--- src/rtl/alu_pipe.sv ---
// alu_pipe: two-stage pipelined signed ALU with valid/ready handshake,
// saturating add/sub and an integrating accumulator op.
module alu_pipe #(
    parameter int WIDTH  = 16,
    parameter bit SAT_EN = 1'b1
) (
    input  logic             clk,
    input  logic             rst,
    input  logic             in_valid,
    output logic             in_ready,
    input  logic [2:0]       op,
    input  logic             acc_clr,
    input  logic [WIDTH-1:0] x,
    input  logic [WIDTH-1:0] y,
    output logic             out_valid,
    input  logic             out_ready,
    output logic [WIDTH-1:0] z,
    output logic             s,
    output logic             zr,
    output logic             cy,
    output logic             p,
    output logic             v
);

    typedef enum logic [2:0] {
        OP_ADD  = 3'b000,
        OP_SUB  = 3'b001,
        OP_ADDS = 3'b010,
        OP_SUBS = 3'b011,
        OP_AND  = 3'b100,
        OP_OR   = 3'b101,
        OP_XOR  = 3'b110,
        OP_ACC  = 3'b111
    } op_t;

    typedef struct packed {
        logic             valid;
        op_t              op;
        logic             clr;
        logic [WIDTH-1:0] x;
        logic [WIDTH-1:0] y;
    } s1_t;

    localparam logic [WIDTH-1:0] MAX_POS = {1'b0, {(WIDTH-1){1'b1}}};
    localparam logic [WIDTH-1:0] MAX_NEG = {1'b1, {(WIDTH-1){1'b0}}};

    s1_t              s1;
    logic [WIDTH-1:0] acc;
    logic             en;

    // Unsigned sums give carry/borrow, sign-extended sums give overflow
    logic [WIDTH:0]   add_u;
    logic [WIDTH:0]   sub_u;
    logic [WIDTH:0]   acc_u;
    logic [WIDTH:0]   add_s;
    logic [WIDTH:0]   sub_s;
    logic [WIDTH:0]   acc_s;
    logic             add_ov;
    logic             sub_ov;
    logic             acc_ov;

    logic [WIDTH-1:0] r_z;
    logic             r_cy;
    logic             r_v;

    assign en       = !out_valid || out_ready;
    assign in_ready = en;

    assign add_u = {1'b0, s1.x} + {1'b0, s1.y};
    assign sub_u = {1'b0, s1.x} - {1'b0, s1.y};
    assign acc_u = {1'b0, acc} + {1'b0, s1.x};

    assign add_s = {s1.x[WIDTH-1], s1.x} + {s1.y[WIDTH-1], s1.y};
    assign sub_s = {s1.x[WIDTH-1], s1.x} - {s1.y[WIDTH-1], s1.y};
    assign acc_s = {acc[WIDTH-1], acc} + {s1.x[WIDTH-1], s1.x};

    // Overflow when the extra sign bit disagrees with the result MSB
    assign add_ov = add_s[WIDTH] ^ add_s[WIDTH-1];
    assign sub_ov = sub_s[WIDTH] ^ sub_s[WIDTH-1];
    assign acc_ov = acc_s[WIDTH] ^ acc_s[WIDTH-1];

    // Clamp toward the sign of the true (N+1)-bit result
    function automatic logic [WIDTH-1:0] clip(
        input logic [WIDTH:0] t,
        input logic           ovf,
        input logic           sat
    );
        if (sat && ovf) begin
            return t[WIDTH] ? MAX_NEG : MAX_POS;
        end
        return t[WIDTH-1:0];
    endfunction

    // Result and carry/overflow selection for the op held in stage 1
    always_comb begin
        r_z  = '0;
        r_cy = 1'b0;
        r_v  = 1'b0;
        unique case (s1.op)
            OP_ADD: begin
                r_z  = add_s[WIDTH-1:0];
                r_cy = add_u[WIDTH];
                r_v  = add_ov;
            end
            OP_SUB: begin
                r_z  = sub_s[WIDTH-1:0];
                r_cy = sub_u[WIDTH];
                r_v  = sub_ov;
            end
            OP_ADDS: begin
                r_z  = clip(add_s, add_ov, SAT_EN);
                r_cy = add_u[WIDTH];
                r_v  = add_ov;
            end
            OP_SUBS: begin
                r_z  = clip(sub_s, sub_ov, SAT_EN);
                r_cy = sub_u[WIDTH];
                r_v  = sub_ov;
            end
            OP_AND: r_z = s1.x & s1.y;
            OP_OR:  r_z = s1.x | s1.y;
            OP_XOR: r_z = s1.x ^ s1.y;
            OP_ACC: begin
                if (s1.clr) begin
                    r_z = s1.x;
                end else begin
                    r_z  = clip(acc_s, acc_ov, SAT_EN);
                    r_cy = acc_u[WIDTH];
                    r_v  = acc_ov;
                end
            end
        endcase
    end

    // Stage 1: capture operands when the pipe advances
    always_ff @(posedge clk) begin
        if (rst) begin
            s1 <= '0;
        end else if (en) begin
            s1 <= '{in_valid, op_t'(op), acc_clr, x, y};
        end
    end

    // Stage 2: registered result and flags
    always_ff @(posedge clk) begin
        if (rst) begin
            out_valid <= 1'b0;
            z         <= '0;
            s         <= 1'b0;
            zr        <= 1'b0;
            cy        <= 1'b0;
            p         <= 1'b0;
            v         <= 1'b0;
        end else if (en) begin
            out_valid <= s1.valid;
            z         <= r_z;
            s         <= r_z[WIDTH-1];
            zr        <= (r_z == '0);
            cy        <= r_cy;
            p         <= ~^r_z;
            v         <= r_v;
        end
    end

    // Accumulator commits as the ACC result enters stage 2
    always_ff @(posedge clk) begin
        if (rst) begin
            acc <= '0;
        end else if (en && s1.valid && (s1.op == OP_ACC)) begin
            acc <= r_z;
        end
    end

endmodule
--- config.mk ---
export PLATFORM = ihp-sg13g2
export DESIGN_NAME = alu_pipe
export DESIGN_NICKNAME = d
export VERILOG_FILES = /design/src/rtl/alu_pipe.sv
export SDC_FILE = /design/constraint.sdc
export NUM_CORES = 1
export LEC_CHECK = 0
export ABC_AREA = 1
export BUFFER_PORTS_ARGS = -buffer_cell sg13g2_buf_2
export CORE_UTILIZATION = 47
export CTS_CLUSTER_DIAMETER = 120
export DETAILED_ROUTE_END_ITERATION = 10
export GPL_TIMING_DRIVEN = 1
export PLACE_DENSITY_LB_ADDON = 0.15
export SYNTH_ARGS = -nofsm -noshare
export SYNTH_HDL_FRONTEND = slang
export SYNTH_SLANG_ARGS = --single-unit
--- constraint.sdc ---
create_clock -name clk -period 2.5 [get_ports clk]
set_input_delay 0.5 -clock clk [delete_from_list [all_inputs] [get_ports clk]]
set_output_delay 0.5 -clock clk [all_outputs]
set_load 0.01 [all_outputs]
==> metrics, run 1 <==
clock skew 0.008992 ns; P_leak 722.8 nW; Synth Area per Inst 11.23 um2; Pre-Repair DR Iteration Count 5; simple-gate share of the synthesized area 36.21%; flop-to-flop setup slack -0.43 ns; I/O pins 63; Gate Count Post-Synth 1196; slowest stage delay, CP 0.19 ns; Worst Slack Setup Final -0.4339 ns; Overflow after GRT 0; port buffer count 62; fin crit share 117.4%; pin count of the biggest net entering global routing 17; yosys warns 1; Slew Viols, Final 0; Clock Latency Late Sink 0.30 ns; Final Hold Fails 0; Worst Hold End v; critical path's most frequent cell buf_1; Hold Startpoint v; cts hold-fix bufs 0; Worst EP required 2.68 ns; final core occ 64.52%; Layout Nets 1696; CTS Buffer Depth 2; layout cell share with drive strength beyond 1 20.24%; TritonCTS Buffers 17; pwr/cell area 250.3 nW/um2; worst-margin pin slew 0.3563 ns; Reg2Reg Depth 34; Post-DRT Antenna Nets 0; Starting Density 47.94%; top cell type's share of synthesized area 26.99%; GPL Wtd Cong 0.5155; max-fanout violation count 1; Finished Layout Cells 1660; TritonCTS clock tree done; largest family of logic cells by synthesized area simple AND/OR/NAND/NOR gates; WL Metal3 13.66 mm; final wirelength 35.06 mm; FMAX 340.8 MHz; Via density 5.466; Peak VDD IR 13310 uV; Die Wd 204.1 um; mux share of post-synthesis cell area 0%; Setup crit start kind register; CTS root buffer buf_8; drt first-iter violations 631; vias in the first global route 8665; Place WS -0.4984 ns; final setup TNS -1.529 ns; post-synthesis xor/xnor area fraction 5.835%; hold path depth 2; die height 204.1 um; MaxCap Viol Count 0; # Taps 0; first-pass GRT wire length 54.69 mm; failing checks max-fanout violations, negative setup slack; row count 44; post-synth top area cell dfrbpq_1; RR Endpoint p; Final setup viols 12; sequential area share after synthesis 26.99%; Seq cells post-synth 74; WP data arrival 3.12 ns; wire per inst 21.12 um; top post-synthesis cells by area dfrbpq_1 (27%), nand2_1 (16%), a21oi_1 (9.0%), o21ai_1 (7.9%), inv_1 (5.0%); Reg-to-Reg Start s1[16]; Syn-to-layout area delta 34.59%; clock transition at the registers of the reported paths 0.03 ns; DRC Markers 0; DR top layer Metal5; Cells after DPL 1550; die area 41640 um2; wl on Metal2 18.83 mm; gr usage total 11.27%; slew margin rel. 85.79%; Setup crit end kind register; routed wl Metal4 2.542 mm; RSZ-0062 raised after global routing yes; CP max FO 3; Detail Placement HPWL 27.62 mm; post-synthesis compound-gate area fraction 19.76%; Worst Hold Class register to register; H-tree Lvls 4; # diodes 0; Tmin final 2.934 ns; Vias 9073; Cell Area, Synth 13430 um2; Max stage delay cell, worst path dfrbpq_2; Total Power 4.526 mW; area of the core 28020 um2; # clock sinks 74; worst setup path class register to register; Yosys cell types 31; initial antenna violation count 0; outcome finished with violations
[per-layer routing]
metal | vias to the layer above | GRT usage (%)
Metal3 | 358 | 16.17
Metal5 | - | 0
Metal4 | 4 | 0.5568
Metal1 | 4760 | -
Metal2 | 3951 | 30.00
[cell families (layout without fill, tap and decap cells)]
kind of cell | count (synthesis) | in the layout
AOI/OAI and AO/OA | 281 | 281
xor gates and xnor gates | 54 | 54
and+or+nand+nor | 596 | 596
buffers and inverters | 190 | 581
DFF | 74 | 74
other | 1 | 74
[area by class of cell]
type	instances	area, um2
Tie cell	74	537.1
Fill cell	1586	9941
Inverter	130	736.6
Clock buffer	17	749.3
Clock inverter	6	32.66
Sequential cell	74	3634
Timing Repair Buffer	428	3583
Multi-Input combinational cell	931	8807
[power breakdown]
part	total, mW	internal (mW)	switching (mW)
clock network	1.40	0.965	0.435
registers	1.76	1.71	0.0478
logic	1.37	0.574	0.794
total	4.53	3.25	1.28
[registers in the layout, indices dropped and copies added, names as in the netlist]
signal,flops
out_valid,1
z,16
zr,1
cy,1
s1,37
p,1
v,1
acc,16
[worst max path at each step]
| stage | from | to | slack (ns) | cells after the start |
|---|---|---|---|---|
| after global routing | s1[16] | p | -0.69 | 32 |
| after detailed placement | s1[16] | p | -0.50 | 34 |
| final | s1[16] | p | -0.43 | 34 |
| after floorplan | s1[16] | p | -0.006 | 30 |
| after CTS | s1[16] | p | -0.32 | 34 |
| after global placement | s1[16] | p | -0.45 | 34 |
[cells in the final DEF (no fill, tap or decap), types with 2 or more instances in the layout]
cell,synthesis,layout
a221oi_1,9,9
a21o_1,4,4
inv_2,7,13
buf_1,38,312
nor2_2,12,26
a21oi_1,134,100
nor2_1,88,74
buf_4,5,9
dfrbpq_1,74,69
nand2_2,49,115
nand2b_1,23,23
buf_2,4,92
nand4_1,6,6
o21ai_1,117,117
xnor2_1,39,39
a22oi_1,14,14
nand2_1,292,226
nand3_1,62,62
and2_1,6,6
xor2_1,15,15
nor4_1,3,2
nand3b_1,2,2
nor2b_1,45,44
buf_8,9,16
inv_1,123,122
nor3_2,1,3
dfrbpq_2,0,5
buf_16,4,16
nor3_1,6,4
a21oi_2,3,37
tiehi,1,74
[worst max-delay path, delay by kind of cell (launching register included)]
| kind | cells | cell delay [ns] |
|---|---|---|
| AOI/OAI and AO/OA | 4 | 0.30 |
| DFF | 1 | 0.19 |
| buffers and inverters | 18 | 1.32 |
| xor gates and xnor gates | 3 | 0.46 |
| and+or+nand+nor | 9 | 0.53 |
[per-stage QoR]
stage,instance area [um2],hold slack [ns]
after floorplan,13960,0.2818
after global placement,15910,0.2991
after detailed placement,15910,0.3029
after CTS,17440,0.3096
after global routing,18080,0.3287
final,18080,0.3088
[repair_timing]
| item | 4_1_cts | 5_1_grt |
|---|---|---|
| endpoints found under the hold margin | 0 | 0 |
| cloned | 0 | 0 |
| resized for setup | 50 | 125 |
| setup endpoints to repair | 34 | 36 |
| pin swaps | 35 | 73 |
| setup buffers | 85 | 37 |
[Yosys cell counts]
cell	number
nand4_1	6
nor4_1	3
nand2b_2	1
buf_8	9
a21oi_1	134
nor3_2	1
buf_16	4
a21oi_2	3
nand2b_1	23
a221oi_1	9
inv_2	7
xor2_1	15
buf_2	4
nand2_1	292
nand3b_1	2
nor2_2	12
a21o_1	4
nor3_1	6
buf_1	38
nor2b_1	45
tiehi	1
inv_1	123
a22oi_1	14
o21ai_1	117
buf_4	5
and2_1	6
nor2_1	88
nand3_1	62
xnor2_1	39
nand2_2	49
dfrbpq_1	74
Note: power is estimated with default switching activity, not from simulation.
==> run 2, diff against run 1 <==
- RECOVER_POWER: default -> 100
==> metrics, run 2 (synthesis gave the netlist of run 1 again) <==
outcome finished with violations; failing checks max-fanout violations, negative setup slack; MaxCap Viol Count 0 (unchanged); pwr/cell area 250.3 nW/um2 (about the same); critical path's most frequent cell buf_1; max-fanout violation count 1 (unchanged); die height 204.1 um (unchanged); Hold Startpoint v; gr usage total 11.27% (unchanged); slowest stage delay, CP 0.19 ns (about the same); Peak VDD IR 13300 uV (about the same); Clk pwr share 31.0% (about the same); global routing usage on Metal2 30.00% (unchanged); # Taps 0 (unchanged); flop-to-flop setup slack -0.47 ns (-0.03 ns); WP data arrival 3.15 ns (+0.03 ns); Final setup viols 15 (+3); number of flip-flops in the largest register 37 (unchanged); Hold Slack 0.3072 ns (-0.001550 ns); Reg2Reg Depth 34 (unchanged); row count 44 (unchanged); pin count of the biggest net entering global routing 17 (unchanged); Biggest register s1; H-tree Lvls 4 (unchanged); Logic pwr share 30.1% (about the same); commonest non-fill, non-tap cells in the layout buf_1 (335), nand2_1 (226), inv_1 (122); Setup crit start kind register; port buffer count 62 (unchanged); RSZ-0062 raised after global routing yes; wire per inst 21.12 um (about the same); Die Wd 204.1 um (unchanged); Worst Hold Class register to register; Tmin final 2.966 ns (+0.03196 ns); FMAX 337.2 MHz (-1.1%); Vias 9091 (+0.20%); RR Endpoint p; worst-margin pin slew 0.3639 ns (+0.007665 ns); drt first-iter violations 598 (-5.2%); CTS Buffer Depth 2 (unchanged); Worst EP required 2.68 ns (about the same); Post-DRT Antenna Nets 0 (unchanged); worst setup path class register to register; CTS root buffer buf_8; Detail Placement HPWL 27.62 mm (unchanged); Starting Density 47.94% (unchanged); final wirelength 35.06 mm (about the same); total net switching power 1.276 mW (about the same); Worst Slack Setup Final -0.4658 ns (-0.03196 ns); fin crit share 118.6% (+1.3 points); first-pass GRT wire length 54.69 mm (unchanged); Slew Viols, Final 0 (unchanged); I/O pins 63 (unchanged); CP max FO 3 (unchanged); Sw Ratio 28.25% (+0.042 points); Syn-to-layout area delta 34.28%; hold path depth 2 (unchanged); Sequential Power Share 38.9% (about the same); # clock sinks 74 (unchanged); Pre-Repair DR Iteration Count 4 (-1); Reg-to-Reg Start s1[16]; clock skew 0.008559 ns (-0.0004334 ns); Setup crit end kind register; area of the core 28020 um2 (unchanged); biggest regs s1 (37), acc (16), z (16); vias in the first global route 8665 (unchanged); slew margin rel. 85.49% (-0.31 points); Max stage delay cell, worst path dfrbpq_2; TritonCTS Buffers 17 (unchanged); clock transition at the registers of the reported paths 0.03 ns (about the same); P_leak 722.9 nW (about the same); GRT Max-Usage Layer Metal2; initial antenna violation count 0 (unchanged); TritonCTS clock tree done; Overflow after GRT 0 (unchanged); Total Power 4.515 mW (-0.24%); final setup TNS -1.715 ns (-0.1858 ns); commonest non-fill, non-tap cell in the layout buf_1; Clock Latency Late Sink 0.30 ns (about the same); Final Hold Fails 0 (unchanged); DRC Markers 0 (unchanged); # diodes 0 (unchanged); Metal4 usage 0.5568% (unchanged); layout cell share with drive strength beyond 1 18.86% (-1.4 points); Layout Nets 1696 (unchanged); GPL Wtd Cong 0.5155 (unchanged); internal power 3.239 mW (-0.30%); GRT Metal3 Usage 16.17% (unchanged); Via density 5.477 (+0.20%); Worst Hold End v; die area 41640 um2 (unchanged)
run 2: cell types whose count changed in the layout (fill, tap and decap cells not counted):
cell | before | now
buf_1 | 312 | 335
buf_2 | 92 | 69
run 2: worst max-delay path by stage:
stage	startpoint	endpoint	slack [ns]	cells after the start
after floorplan	s1[16]	p	-0.006	30
after global placement	s1[16]	p	-0.45	34
after detailed placement	s1[16]	p	-0.50	34
after CTS	s1[16]	p	-0.32	34
after global routing	s1[16]	p	-0.69	32
final	s1[16]	p	-0.47	34
run 2: worst max-delay path: cells and delay by family (launching register included):
kind | cells | cell delay (ns)
buffers and inverters | 18 | 1.35
AND/OR/NAND/NOR | 9 | 0.53
XOR/XNOR | 3 | 0.46
AO/OA/AOI/OAI | 4 | 0.30
flip-flops | 1 | 0.19
run 2: power groups by stage:
stage | sequential [mW] | clock [mW] | combinational, mW
2_1_floorplan | 1.76 | 0 | 0.801
3_3_place_gp | 1.77 | 0 | 1.16
3_5_place_dp | 1.77 | 0 | 1.18
4_1_cts | 1.76 | 1.42 | 1.24
5_1_grt | 1.76 | 1.47 | 1.50
6_report | 1.76 | 1.40 | 1.36
run 2: metrics by stage:
step	std cells	cell area, um2	setup slack (ns)	util [%]
after floorplan	1269	13960	-0.006388	-
after global placement	1550	15910	-0.4514	56.76
after detailed placement	1550	15910	-0.4984	56.76
after CTS	1646	17440	-0.3155	62.25
after global routing	1660	18040	-0.6946	64.37
final	1660	18040	-0.4658	64.37
run 2: layout make-up:
class / count / area (um2)
inverters: 130 / 736.6
clock inverters: 6 / 32.66
fillers: 1593 / 9983
repair buffers: 428 / 3542
flip-flops and latches: 74 / 3634
clock buffers: 17 / 749.3
tie cells: 74 / 537.1
multi-input cells: 931 / 8807
run 2: timing repair:
item / CTS / global route
pin swaps: 35 / 73
gates resized for setup: 50 / 125
hold buffers: 0 / 0
setup buffers: 85 / 37
setup endpoints to repair: 34 / 36
run 2: layer usage:
layer	share of wire [%]	routed length, um
Metal3	39	13670
Metal4	7.1	2495
Metal2	54	18870
Metal5	0.080	28
==> run 3, diff against run 2 <==
- clock period: 2.5 -> 3.5 ns (I/O delays scaled with it)
==> metrics, run 3 (synthesis gave the netlist of run 1 again) <==
final wirelength 29.98 mm (-15%); Peak VDD IR 13500 uV (+1.5%); wl on Metal2 15.95 mm (-15%); final setup TNS 0 ns (+1.715 ns); slew margin rel. 79.20% (-6.3 points); Tmin final 3.155 ns (+0.1891 ns); Pre-Repair DR Iteration Count 4 (unchanged); post-route cell area 14970 um2 (-17%); Overflow after GRT 0 (unchanged); Hold Slack 0.3091 ns (+0.001904 ns); die area 41640 um2 (unchanged); Setup crit end kind register; RSZ-0062 raised after global routing no; Logic pwr share 24.7% (-5.4 points); Clk pwr share 33.3% (+2.3 points); Layout Nets 1401 (-17%); initial antenna violation count 0 (unchanged); GPL Wtd Cong 0.4810 (-6.7%); Final setup viols 0 (-15); Starting Density 47.94% (unchanged); Biggest register s1; Setup crit start kind register; Reg2Reg Depth 31 (-8.8%); Detail Placement HPWL 25.18 mm (-8.8%); MaxCap Viol Count 0 (unchanged); Clock Latency Late Sink 0.30 ns (about the same); RR Endpoint p; failing checks max-fanout violations; commonest non-fill, non-tap cells in the layout nand2_1 (304), a21oi_1 (134), inv_1 (129); # Taps 0 (unchanged); Die Wd 204.1 um (unchanged); worst setup path class register to register; commonest non-fill, non-tap cell in the layout nand2_1; wire per inst 21.96 um (+4.0%); Reg-to-Reg Start s1[16]; pin count of the biggest net entering global routing 17 (unchanged); Post-DRT Antenna Nets 0 (unchanged); clock skew 0.007723 ns (-0.0008357 ns); hold path depth 2 (unchanged); flop-to-flop setup slack 0.35 ns (+0.81 ns); TritonCTS Buffers 17 (unchanged); CP max FO 6 (+3); global routing usage on Metal2 25.65% (-4.4 points); Via density 5.707 (+4.2%); # clock sinks 74 (unchanged); critical path's most frequent cell nand2_1; gr usage total 9.769% (-1.5 points); CTS root buffer buf_8; number of flip-flops in the largest register 37 (unchanged); WL Metal3 12.51 mm (-8.4%); biggest regs s1 (37), acc (16), z (16); worst setup path endpoint p; Metal4 usage 0.05354% (-0.50 points); FMAX 317.0 MHz (-6.0%); clock transition at the registers of the reported paths 0.03 ns (about the same); total net switching power 0.8129 mW (-36%); I/O pins 63 (unchanged); internal power 2.177 mW (-33%); P_leak 869.4 nW (+20%); Worst Hold Class register to register; Vias 7790 (-14%); row count 44 (unchanged); drt first-iter violations 487 (-19%); Area after DPL 14240 um2 (-10%); Sw Ratio 27.18% (-1.1 points); layout cell share with drive strength beyond 1 8.718% (-10 points); die height 204.1 um (unchanged); Worst EP required 3.68 ns (+1.00 ns); WP data arrival 3.33 ns (+0.18 ns); # diodes 0 (unchanged); routed wl Metal4 1.515 mm (-39%); area of the core 28020 um2 (unchanged); Hold Startpoint v; TritonCTS clock tree done; H-tree Lvls 4 (unchanged); max-fanout violation count 1 (unchanged); vias in the first global route 7470 (-14%); Sequential Power Share 42.1% (+3.2 points); pwr/cell area 199.8 nW/um2 (-20%); GRT Metal3 Usage 14.61% (-1.6 points); cts hold-fix bufs 0 (unchanged); GRT Max-Usage Layer Metal2; Slew Viols, Final 0 (unchanged); CTS Buffer Depth 2 (unchanged); port buffer count 62 (unchanged); Syn-to-layout area delta 11.40%; Max stage delay cell, worst path dfrbpq_1; outcome finished with violations; worst-margin pin slew 0.5215 ns (+0.1576 ns); Worst Setup SP s1[16]; first-pass GRT wire length 47.17 mm (-14%); DRC Markers 0 (unchanged); Total Power 2.990 mW (-34%); Final Hold Fails 0 (unchanged); slowest stage delay, CP 0.29 ns (+0.10 ns); fin crit share 90.14% (-28 points)
-- run 3: cell count changes in the layout (fill, tap and decap cells not counted), sizes merged --
cell	before	now
buf	445	150
-- run 3: critical path, delay by kind of cell (launching register included) --
kind / cells / cell delay [ns]
AOI/OAI and AO/OA: 3 / 0.34
buffers and inverters: 3 / 0.29
DFF: 1 / 0.29
and+or+nand+nor: 25 / 2.11
-- run 3: routing by layer --
layer	part of all wire (%)	vias up
Metal1	-	4160
Metal2	53	3407
Metal3	42	223
Metal4	5.1	0
Metal5	0	-
-- run 3: worst min path at each step --
stage | end | slack (ns)
final | v | 0.31
after global routing | zr | 0.33
after CTS | v | 0.31
after detailed placement | v | 0.31
after global placement | zr | 0.30
after floorplan | s1[36] | 0.28
-- run 3: what timing repair did --
item,4_1_cts,5_1_grt
setup buffers,0,5
gates resized for setup,0,0
setup endpoints to repair,0,2
-- run 3: final cells by class --
| class | instances | area, um2 |
|---|---|---|
| repair buffers | 133 | 1060 |
| clock buffers | 17 | 749.3 |
| multi-input cells | 931 | 8241 |
| clock inverters | 6 | 32.66 |
| fillers | 1767 | 13060 |
| tie cells | 74 | 537.1 |
| inverters | 130 | 720.3 |
| flip-flops and latches | 74 | 3625 |
-- run 3: per-stage QoR --
stage                     util, %  std cells  setup slack (ns)
final                       53.41       1365            0.3450
after global routing        53.41       1365           0.01858
after CTS                   53.59       1360            0.1823
after detailed placement    50.80       1337            0.2414
after global placement      50.80       1337            0.2979
after floorplan                 -       1269            0.9855
-- run 3: power by group through the flow --
stage               registers (mW)  clock network [mW]  logic, mW
floorplan                     1.26                   0      0.572
global route                  1.26                1.05      0.831
detailed placement            1.27                   0      0.746
global placement              1.27                   0      0.737
finish                        1.26               0.995      0.738
CTS                           1.26                1.01      0.752
